`config.mk`:
```
export PLATFORM = ihp-sg13g2
export DESIGN_NAME = avalon_reg_master
export DESIGN_NICKNAME = d
export VERILOG_FILES = /design/src/rtl/avalon_reg_master.sv
export SDC_FILE = /design/constraint.sdc
export NUM_CORES = 1
export LEC_CHECK = 0
export ABC_AREA = 1
export BUFFER_PORTS_ARGS = -buffer_cell sg13g2_buf_1
export CAP_MARGIN = 10
export CELL_PAD_IN_SITES_DETAIL_PLACEMENT = 0
export CELL_PAD_IN_SITES_GLOBAL_PLACEMENT = 2
export CORE_ASPECT_RATIO = 1.5
export CORE_UTILIZATION = 34
export DETAILED_ROUTE_END_ITERATION = 8
export PLACE_DENSITY = 0.95
export REMOVE_ABC_BUFFERS = 1
export SYNTH_ARGS = -nofsm -noshare
export SYNTH_HDL_FRONTEND = slang
export SYNTH_SLANG_ARGS = --single-unit
```
`constraint.sdc`:
```
create_clock -name clk -period 2.16 [get_ports clk]
set_clock_uncertainty 0.1 [all_clocks]
set_input_delay 0.432 -clock clk [delete_from_list [all_inputs] [get_ports clk]]
set_output_delay 0.432 -clock clk [all_outputs]
set_load 0.005 [all_outputs]
```
`src/rtl/avalon_reg_master.sv`:
```
// rtl/avalon_reg_master.sv - single-transfer Avalon-MM register master (optional timeout: AVALON_REG_MASTER_TIMEOUT_EN)
module avalon_reg_master #(
  parameter int ADDR_W         = 3,
  parameter int DATA_W         = 16,
  parameter int READ_LATENCY   = 0,
  parameter int TIMEOUT_CYCLES = 255
) (
  input  logic              clk,
  input  logic              reset,
  input  logic              cmd_valid,
  output logic              cmd_ready,
  input  logic              cmd_write,
  input  logic [ADDR_W-1:0] cmd_addr,
  input  logic [DATA_W-1:0] cmd_wdata,
  output logic              rsp_valid,
  output logic [DATA_W-1:0] rsp_rdata,
  output logic              rsp_timeout,
  output logic              busy,
  output logic [ADDR_W-1:0] av_address,
  output logic              av_chipselect,
  output logic              av_read,
  output logic              av_write,
  output logic [DATA_W-1:0] av_writedata,
  input  logic [DATA_W-1:0] av_readdata,
  input  logic              av_waitrequest
);

  // Reject configurations the latency counter or timeout counter cannot represent.
  if (READ_LATENCY < 0 || READ_LATENCY > 7 || TIMEOUT_CYCLES < 1 || TIMEOUT_CYCLES > 65535) begin : g_param_check
    $error("avalon_reg_master: READ_LATENCY or TIMEOUT_CYCLES out of range");
  end

  // A zero-latency read completes straight from ACCESS; otherwise RDWAIT ends on LAT_LAST.
  localparam bit            NO_RDWAIT = (READ_LATENCY == 0);
  localparam logic [2:0]    LAT_LAST  = (READ_LATENCY > 0) ? 3'(READ_LATENCY - 1) : 3'd0;

  typedef enum logic [1:0] {S_IDLE, S_ACCESS, S_RDWAIT, S_RESP} state_t;

  state_t              r_state;
  state_t              w_state_nxt;
  logic                r_write;
  logic [2:0]          r_lat_cnt;
  logic                r_cmd_ready;
  logic                r_busy;
  logic                r_rsp_valid;
  logic [DATA_W-1:0]   r_rsp_rdata;
  logic                r_rsp_timeout;
  logic                r_av_chipselect;
  logic                r_av_read;
  logic                r_av_write;
  logic [ADDR_W-1:0]   r_av_address;
  logic [DATA_W-1:0]   r_av_writedata;
  logic                w_accept;
  logic                w_write_nxt;
  logic                w_capture;
  logic                w_timeout_hit;

  assign w_accept    = (r_state == S_IDLE) && cmd_valid;
  assign w_write_nxt = w_accept ? cmd_write : r_write;

`ifdef AVALON_REG_MASTER_TIMEOUT_EN
  localparam logic [15:0] TO_LAST = 16'(TIMEOUT_CYCLES - 1);
  logic [15:0] r_to_cnt;

  // Count stalled ACCESS cycles; the count is zero whenever ACCESS is entered.
  always_ff @(posedge clk) begin
    if (reset) begin
      r_to_cnt <= '0;
    end else if (r_state != S_ACCESS) begin
      r_to_cnt <= '0;
    end else if (av_waitrequest) begin
      r_to_cnt <= r_to_cnt + 16'd1;
    end
  end

  // Abort at the end of the TIMEOUT_CYCLES-th stalled cycle.
  assign w_timeout_hit = (r_state == S_ACCESS) && av_waitrequest && (r_to_cnt == TO_LAST);
`else
  assign w_timeout_hit = 1'b0;
`endif

  // Next-state decode and read-data capture strobe.
  always_comb begin
    w_state_nxt = r_state;
    w_capture   = 1'b0;
    case (r_state)
      S_IDLE: begin
        if (cmd_valid) w_state_nxt = S_ACCESS;
      end
      S_ACCESS: begin
        if (!av_waitrequest) begin
          if (r_write || NO_RDWAIT) begin
            w_state_nxt = S_RESP;
            w_capture   = !r_write;
          end else begin
            w_state_nxt = S_RDWAIT;
          end
        end else if (w_timeout_hit) begin
          w_state_nxt = S_RESP;
        end
      end
      S_RDWAIT: begin
        if (r_lat_cnt == LAT_LAST) begin
          w_state_nxt = S_RESP;
          w_capture   = 1'b1;
        end
      end
      S_RESP: begin
        w_state_nxt = S_IDLE;
      end
      default: begin
        w_state_nxt = S_IDLE;
      end
    endcase
  end

  // State, latched command and every output registered from the next state.
  always_ff @(posedge clk) begin
    if (reset) begin
      r_state         <= S_IDLE;
      r_write         <= 1'b0;
      r_lat_cnt       <= '0;
      r_cmd_ready     <= 1'b1;
      r_busy          <= 1'b0;
      r_rsp_valid     <= 1'b0;
      r_rsp_rdata     <= '0;
      r_rsp_timeout   <= 1'b0;
      r_av_chipselect <= 1'b0;
      r_av_read       <= 1'b0;
      r_av_write      <= 1'b0;
      r_av_address    <= '0;
      r_av_writedata  <= '0;
    end else begin
      r_state         <= w_state_nxt;
      r_write         <= w_write_nxt;
      r_lat_cnt       <= (r_state == S_RDWAIT) ? r_lat_cnt + 3'd1 : 3'd0;
      r_cmd_ready     <= (w_state_nxt == S_IDLE);
      r_busy          <= (w_state_nxt != S_IDLE);
      r_rsp_valid     <= (w_state_nxt == S_RESP);
      r_rsp_rdata     <= (w_state_nxt == S_RESP && w_capture) ? av_readdata : '0;
      r_rsp_timeout   <= (w_state_nxt == S_RESP) && w_timeout_hit;
      r_av_chipselect <= (w_state_nxt == S_ACCESS);
      r_av_read       <= (w_state_nxt == S_ACCESS) && !w_write_nxt;
      r_av_write      <= (w_state_nxt == S_ACCESS) && w_write_nxt;
      if (w_accept) begin
        r_av_address   <= cmd_addr;
        r_av_writedata <= cmd_wdata;
      end
    end
  end

  assign cmd_ready     = r_cmd_ready;
  assign busy          = r_busy;
  assign rsp_valid     = r_rsp_valid;
  assign rsp_rdata     = r_rsp_rdata;
  assign rsp_timeout   = r_rsp_timeout;
  assign av_chipselect = r_av_chipselect;
  assign av_read       = r_av_read;
  assign av_write      = r_av_write;
  assign av_address    = r_av_address;
  assign av_writedata  = r_av_writedata;

endmodule

```
# Yosys cells after proc, flatten, opt, wreduce, memory -nomap -nowiden
# Index checks and enable logic that the tools add are counted.
[op_classes]
add_sub_neg = 1
n_eq_ne = 5
mux = 8
bitwise_logic = 2
reduce_logical = 12
[ops]
columns = ["op", "n"]
rows = [
  ["$pmux 2 s4", 1],
  ["$eq 2x2->1 const B", 3],
  ["$mux 2", 3],
  ["$eq 2x1->1 const B", 2],
  ["$logic_and 1x1->1", 4],
  ["$logic_not 2->1", 2],
  ["$reduce_or 2->1", 2],
  ["$add 3x1->3 const B", 1],
  ["$logic_not 3->1", 1],
  ["$mux 1", 3],
  ["$logic_not 1->1", 2],
  ["$not 1->1", 2],
  ["$pmux 1 s2", 1],
  ["$reduce_bool 2->1", 1],
]
[word_totals]
regBits = 47
output_inout_bits = 42

# Depth between registers and ports, before layout
# Gate-level depths: netlist of run 1.
[depth]
depth_word = 7
depth_mapped = 7
ltp_nobuf = 7

# Least setup slack after synthesis of run 1
# OpenSTA, ideal clock, no wires.
[synth_timing]
path_type = "input to register"
start = "in av_waitrequest"
end = "reg r_rsp_rdata[10], in the netlist rsp_rdata[10]"
setup_ns = 0.128
t_arrival_ns = 0.903
required_time_ns = 1.932
slack_ns = 1.029
stages = 6
cell_sequence = "nor3_1 > nand2_1 > and2_1 > buf_8 > buf_16 > nor3_2"
[synth_via]
elab_chain_cells = 6
[synth_rtl]
columns = ["element", "line_no", "text"]
rows = [
  ["start: declaration", "25", "input logic av_waitrequest"],
  ["$mux 2", "91", "if (!av_waitrequest) begin"],
  ["$pmux 2 s4", "86", "case (r_state)"],
  ["$eq 2x2->1", "--", ""],
  ["$logic_and 1x1->1 *", "140", "r_rsp_rdata <= (w_state_nxt == S_RESP && w_capture) ? av_readdata : '0;"],
  ["$not 1->1 (no source line) *", "--", ""],
  ["$reduce_or 2->1 (no source line) *", "--", ""],
  ["end signal: assignment", "140", ""],
  ["end: declaration", "46", "logic [DATA_W-1:0] r_rsp_rdata;"],
]
# Mark *: on every way between the ends. The rest lies on a longest branch, timed or not.
# A chain may end at the register's enable or synchronous reset.

# Worst setup path in the final report of run 1
[layout_timing]
start = "in cmd_valid"
end = "reg r_av_writedata[7], in the netlist av_writedata[7]"
[layout_via]
elab_chain_cells = 1
[layout_rtl]
columns = ["element", "line_no", "text"]
rows = [
  ["start: declaration", "10", "input logic cmd_valid,"],
  ["$logic_and 1x1->1", "58", "assign w_accept = (r_state == S_IDLE) && cmd_valid;"],
  ["end signal: assignment", "147", "r_av_writedata <= cmd_wdata;"],
  ["end: declaration", "52", "logic [DATA_W-1:0] r_av_writedata;"],
]
# Every way passes these cells.

==> results of run 1 <==
cells in the mapped netlist (all sizes together):
| master | instances | share of area (%) |
|---|---|---|
| nand2 | 6 | 1.2 |
| and2 | 1 | 0.26 |
| nor2 | 8 | 1.7 |
| nand3 | 3 | 0.77 |
| nor2b | 2 | 0.51 |
| nand2b | 1 | 0.26 |
| inv | 44 | 7.1 |
| tiehi | 1 | 0.21 |
| o21ai | 21 | 5.4 |
| tielo | 1 | 0.21 |
| a21o | 1 | 0.36 |
| nor3 | 18 | 6.7 |
| a21oi | 21 | 5.4 |
| buf | 12 | 4.8 |
| dfrbpq | 47 | 65 |
registers in the layout, indices dropped and copies added, names as in the netlist:
register and count:
av_chipselect 1, r_state 2, busy 1, av_read 1, r_write 1, av_write 1, av_writedata 16, cmd_ready 1
rsp_rdata 16, r_lat_cnt 3, av_address 3, rsp_valid 1
path summary, 6_finish.rpt:
kind	from	to	slack, ns	cells after the start
worst max-delay path	cmd_valid	av_writedata[7]	0.98	6
worst min-delay path	r_lat_cnt[0]	r_lat_cnt[0]	0.18	1
worst max register to register	r_state[0]	av_writedata[7]	1.01	6
worst min register to register	r_lat_cnt[0]	r_lat_cnt[0]	0.18	1
critical path, cell delays in order:
cell     delay, ns
buf_1         0.06
nand3_1       0.16
buf_1         0.16
buf_1         0.16
o21ai_1       0.14
a21oi_1       0.06
where the power goes:
group	switching, mW	internal (mW)
sequential	0.0134	1.25
combinational	0.0870	0.0545
clock	0.175	0.154
total	0.276	1.46
logic make-up after synthesis:
| kind of cell | Yosys count | share of synthesized area (%) |
|---|---|---|
| buffers and inverters | 56 | 11.9 |
| flip-flops | 47 | 65.1 |
| AND/OR/NAND/NOR | 39 | 11.4 |
| AO/OA/AOI/OAI | 43 | 11.1 |
| other | 2 | 0.410 |
cell type report:
class                   instances  area share, %
clock inverters                 1          0.121
tie cells                      48           7.73
repair buffers                 92           14.8
flip-flops and latches         47           51.1
multi-input cells              82           17.7
inverters                      44           5.60
clock buffers                   9           2.90
layer usage:
layer / vias to the layer above / track usage [%] / share of wire, %
Metal5: - / 0 / 0
Metal4: 0 / 0 / 1.1
Metal3: 8 / 6.87 / 41
Metal2: 550 / 13.5 / 58
Metal1: 847 / - / -
per-stage QoR:
| stage | instances | hold slack, ns | total power, mW | setup WS [ns] |
|---|---|---|---|---|
| 3_5_place_dp | 313 | 0.171 | 1.42 | 0.747 |
| 6_report | 323 | 0.177 | 1.73 | 0.985 |
| 5_1_grt | 323 | 0.200 | 1.81 | 0.901 |
| 4_1_cts | 323 | 0.184 | 1.75 | 0.982 |
| 3_3_place_gp | 313 | 0.158 | 1.42 | 0.788 |
| 2_1_floorplan | 221 | 0.144 | 1.35 | 0.265 |
==> summary.md, run 1 <==
| Metric | Value |
|---|---|
| Min Tclk post-route | 1.18 ns |
| Crit path DAT | 1.18 ns |
| Design Area, Final | 4510 um^2 |
| I/O Pins | 82 |
| Die ar. | 18,900 um^2 |
| Clock Path Buffers | 2 |
| Type of the worst min-delay path | reg2reg |
| Worst-path fanout max | 8 |
| Leak Pwr | 354 nW |
| Nets | 364 |
| Placed inst area | 4370 um^2 |
| N_diodes | 0 |
| Final count of pins violating max slew | 0 |
| Pins over their fanout limit | 0 |
| CTS Root Cell | buf_4 |
| Mean area per synthesized cell | 18.9 um^2 |
| Die Ht | 160 um |
| Drt wl/cell | 19.7 um |
| TNS Setup | 0 ns |
| Mapped Area | 3540 um^2 |
| Initial core utilization | 35.4% |
| Clock latency on the worst-skew pair | 0.23 ns |
| Post-detail-place hpwl | 5330 um |
| FP Rows | 32 |
| Max Cap Viol | 0 |
| Final Hold Viols | 0 |
| Commonest non-fill, non-tap cell in the layout | buf_1 |
| Headroom to the max-slew limit | 91.9% |
| GR Util All Layers | 4.90% |
| Cell count after synthesis | 187 |
| CP Capture Type | flip-flop |
| DRC | 0 |
| Netlist cell types | 23 |
| Yosys warns | 1 |
| Max Freq | 851 MHz |
| Routed vias/inst | 4.35 |
| Sink Count | 47 |
| FILL cells | 634 |
| Status | complete, no violations |
| CTS tree | built |
| Vias | 1,405 |
| Antenna Nets Post-Route | 0 |
| Multi-input gate area | 798 um^2 |
| Final wirelength | 6380 um |
| Most frequent cells in the layout | buf_1 (92), dfrbpq_1 (47), tiehi (47), inv_1 (42) |
| PortBufs | 80 |
| Floorplan core area | 9990 um^2 |
| Core Util, Final | 45.1% |
| Sequential Area | 2300 um^2 |
| 1st-pass router iterations | 4 |
| Vias in the first global route | 1,443 |
| Post-CTS sizing | 0 |
| Placer Congestion | 0.515 |
| Critical Path RT | 2.17 ns |
| DRT Metal2 WL | 3690 um |
| Critical Path Start Type | primary input |
| Maximum VDD drop | 2340 uV |
| CTS Buf Count | 9 |
| FF+latch count, synth | 47 |
| RSZ-0062 raised after global routing | no |
| Die X | 118 um |
| Clock transition at path regs | 0.04 ns |
| Metal4 WL | 68 um |
| Wire length on Metal3 | 2610 um |
| Post-synthesis sequential area ratio | 65.1% |
| Post-CTS Setup Inserts | 0 |
| Initial antenna violation count | 0 |
| Crit path kind | in2reg |
| Cell Pwr Density | 385 nW/um^2 |
| Area Overhead vs Synth | 27.3% |
| Total grt overflow | 0 |
| Worst slew pin tran | 0.204 ns |
| Hold Buf Count CTS | 0 |
| First-pass GRT wire length | 9740 um |
| Fin crit share | 54.4% |
| H-tree levels | 3 |
| Share of post-route cells with drive strength above 1 | 7.12% |
| Largest net degree at the start of global routing | 9 |
| Drt first-iter violations | 59 |
| Setup-failing EPs final | 0 |
| Tap Count | 0 |
(Power assumes the default switching activity.)
==> run 2, diff against run 1 <==
--- a/config.mk
+++ b/config.mk
@@ -11,9 +11,9 @@
 export CELL_PAD_IN_SITES_DETAIL_PLACEMENT = 0
 export CELL_PAD_IN_SITES_GLOBAL_PLACEMENT = 2
 export CORE_ASPECT_RATIO = 1.5
-export CORE_UTILIZATION = 34
+export CORE_UTILIZATION = 32
 export DETAILED_ROUTE_END_ITERATION = 8
-export PLACE_DENSITY = 0.95
+export PLACE_DENSITY = 0.94
 export REMOVE_ABC_BUFFERS = 1
 export SYNTH_ARGS = -nofsm -noshare
 export SYNTH_HDL_FRONTEND = slang
==> constraint.sdc (replaced) <==
create_clock -name clk -period 1.17 [get_ports clk]
set_clock_uncertainty 0.1 [all_clocks]
set_input_delay 0.234 -clock clk [delete_from_list [all_inputs] [get_ports clk]]
set_output_delay 0.234 -clock clk [all_outputs]
set_load 0.005 [all_outputs]
==> summary.md, run 2 (same netlist as run 1, synthesis figures left out) <==
| Metric | Value |
|---|---|
| Status | complete, no violations |
| Clock latency on the worst-skew pair | 0.23 ns (about the same) |
| Worst setup startpoint | r_state[0] |
| Placed cells | 318 (+1.6%) |
| Post-CTS Setup Inserts | 0 (unchanged) |
| Die X | 121 um (+2.2%) |
| RR Endpoint | rsp_rdata[15] |
| Crit path kind | reg2reg |
| Commonest non-fill, non-tap cell in the layout | buf_1 |
| Critical Path Sink | rsp_rdata[15] |
| Setup ws final | 0.130 ns (-0.854 ns) |
| Wire length on Metal3 | 2990 um (+14%) |
| PortBufs | 80 (unchanged) |
| Antenna Nets Post-Route | 0 (unchanged) |
| DRT Metal2 WL | 3590 um (-2.7%) |
| Die Ht | 164 um (+2.4%) |
| Worst Hold Slack | 0.0470 ns (-0.130 ns) |
| Critical Path RT | 1.17 ns (-1.00 ns) |
| Clock Path Buffers | 2 (unchanged) |
| CTS Root Cell | buf_4 |
| Area Overhead vs Synth | 29.0% |
| Clock transition at path regs | 0.04 ns (about the same) |
| Type of the worst min-delay path | in2reg |
| RSZ-0062 raised after global routing | no |
| Cell Pwr Density | 706 nW/um^2 (+83%) |
| Placer Congestion | 0.494 (-4.1%) |
| Largest net degree at the start of global routing | 9 (unchanged) |
| DRC | 0 (unchanged) |
| CTS tree | built |
| Worst reg-to-reg setup slack | 0.13 ns (-0.88 ns) |
| 1st-pass router iterations | 3 (-1) |
| Share of post-route cells with drive strength above 1 | 8.23% (+1.1 points) |
| GR Util All Layers | 4.84% (-0.052 points) |
| Tap Count | 0 (unchanged) |
| Headroom to the max-slew limit | 92.0% (+0.16 points) |
| Fin crit share | 88.9% |
| CP Capture Type | flip-flop |
| FILL cells | 701 (+11%) |
| Reg2reg path depth | 6 (unchanged) |
| Floorplan core area | 10,700 um^2 (+6.7%) |
| CP max-delay cell | dfrbpq_1 |
| First-pass GRT wire length | 10,200 um (+4.4%) |
| Post-detail-place hpwl | 5560 um (+4.4%) |
| Final wirelength | 6590 um (+3.4%) |
| Max Freq | 962 MHz |
| Sink Count | 47 (unchanged) |
| Final Hold Viols | 0 (unchanged) |
| Reg-to-Reg Start | r_state[0] |
| Maximum VDD drop | 5960 uV (+160%) |
| Vias in the first global route | 1,544 (+7.0%) |
| Hold Buf Count CTS | 0 (unchanged) |
| Design Area, Final | 4570 um^2 (+1.3%) |
| Critical Path Start Type | flip-flop |
| Max Cap Viol | 0 (unchanged) |
| Drt wl/cell | 20.1 um (+1.8%) |
| Initial antenna violation count | 0 (unchanged) |
| Worst slew pin tran | 0.200 ns (-0.00412 ns) |
| Largest stage delay, worst path | 0.23 ns (+0.07 ns) |
| Leak Pwr | 389 nW (+10%) |
| Drt first-iter violations | 48 (-19%) |
| N_diodes | 0 (unchanged) |
| Crit path DAT | 1.03 ns (-0.15 ns) |
| Setup-failing EPs final | 0 (unchanged) |
| Min Tclk post-route | 1.04 ns |
| Pins over their fanout limit | 0 (unchanged) |
| I/O Pins | 82 (unchanged) |
| Pre-CTS setup slack | 0.0553 ns (-0.691 ns) |
| Post-CTS sizing | 0 (unchanged) |
| Vias | 1,439 (+2.4%) |
| H-tree levels | 3 (unchanged) |
| Initial core utilization | 33.2% (-2.2 points) |
| Worst path cell trace | inv_4 > nor3_1 > nand2_1 > and2_1 > buf_2 > nor3_1 |
| Final count of pins violating max slew | 0 (unchanged) |
| Nets | 369 (+1.4%) |
| Most used cell, CP | nor3_1 |
| Worst-path fanout max | 8 (unchanged) |
| Fin cells | 328 (+1.5%) |
| Metal4 WL | 7 um (-90%) |
| Most frequent cells in the layout | buf_1 (93), dfrbpq_1 (47), tiehi (47), inv_1 (42) |
| Total grt overflow | 0 (unchanged) |
| FP Rows | 33 (+3.1%) |
| Die ar. | 19,800 um^2 (+4.6%) |
| CTS Buf Count | 9 (unchanged) |
| Routed vias/inst | 4.39 (+0.86%) |
| Placed inst area | 4430 um^2 (+1.4%) |
==> run 2: cell count changes in the layout (fill, tap and decap cells not counted) <==
cell	change
buf_4	+3
buf_1	+1
buf_2	+1
==> run 2: power by group <==
part           internal [mW]  switching [mW]
combinational          0.111           0.163
clock                  0.285           0.333
sequential              2.30          0.0256
total                   2.70           0.521
==> run 2: worst min path at each step <==
stage                         from      endpoint  depth (start not counted)
floorplan             r_lat_cnt[0]  r_lat_cnt[0]                          1
global placement      r_lat_cnt[0]  r_lat_cnt[0]                          1
detailed placement    r_lat_cnt[0]  r_lat_cnt[0]                          1
CTS                 av_readdata[1]  rsp_rdata[1]                          3
global route        av_readdata[3]  rsp_rdata[3]                          3
finish              av_readdata[1]  rsp_rdata[1]                          3
==> run 2: cell type report <==
class | count | area [um^2] | area share [%]
multi-input cells | 82 | 798 | 17.5
flip-flops and latches | 47 | 2300 | 50.4
inverters | 44 | 252 | 5.52
tie cells | 48 | 348 | 7.63
repair buffers | 97 | 728 | 15.9
clock inverters | 1 | 5.44 | 0.119
clock buffers | 9 | 131 | 2.86
==> run 2: metal layers <==
metal   GRT usage (%)  vias up  share of wire [%]
Metal3           7.40        2                 45
Metal2           12.5      585                 55
Metal4              0        0               0.11
Metal5              0        -                  0
Metal1              -      852                  -
==> run 2: worst max-delay path: cells and delay by family (launching register included) <==
family	cells	cell delay, ns
simple gates	4	0.39
buf+inv	2	0.18
flops	1	0.23
==> run 2: per-stage QoR <==
step                utilization, %  total power [mW]  setup TNS (ns)
floorplan                        -              2.48           -9.61
global placement              41.6              2.63               0
detailed placement            41.6              2.64               0
CTS                           42.8              3.25               0
global route                  42.8              3.37               0
finish                        42.8              3.22               0
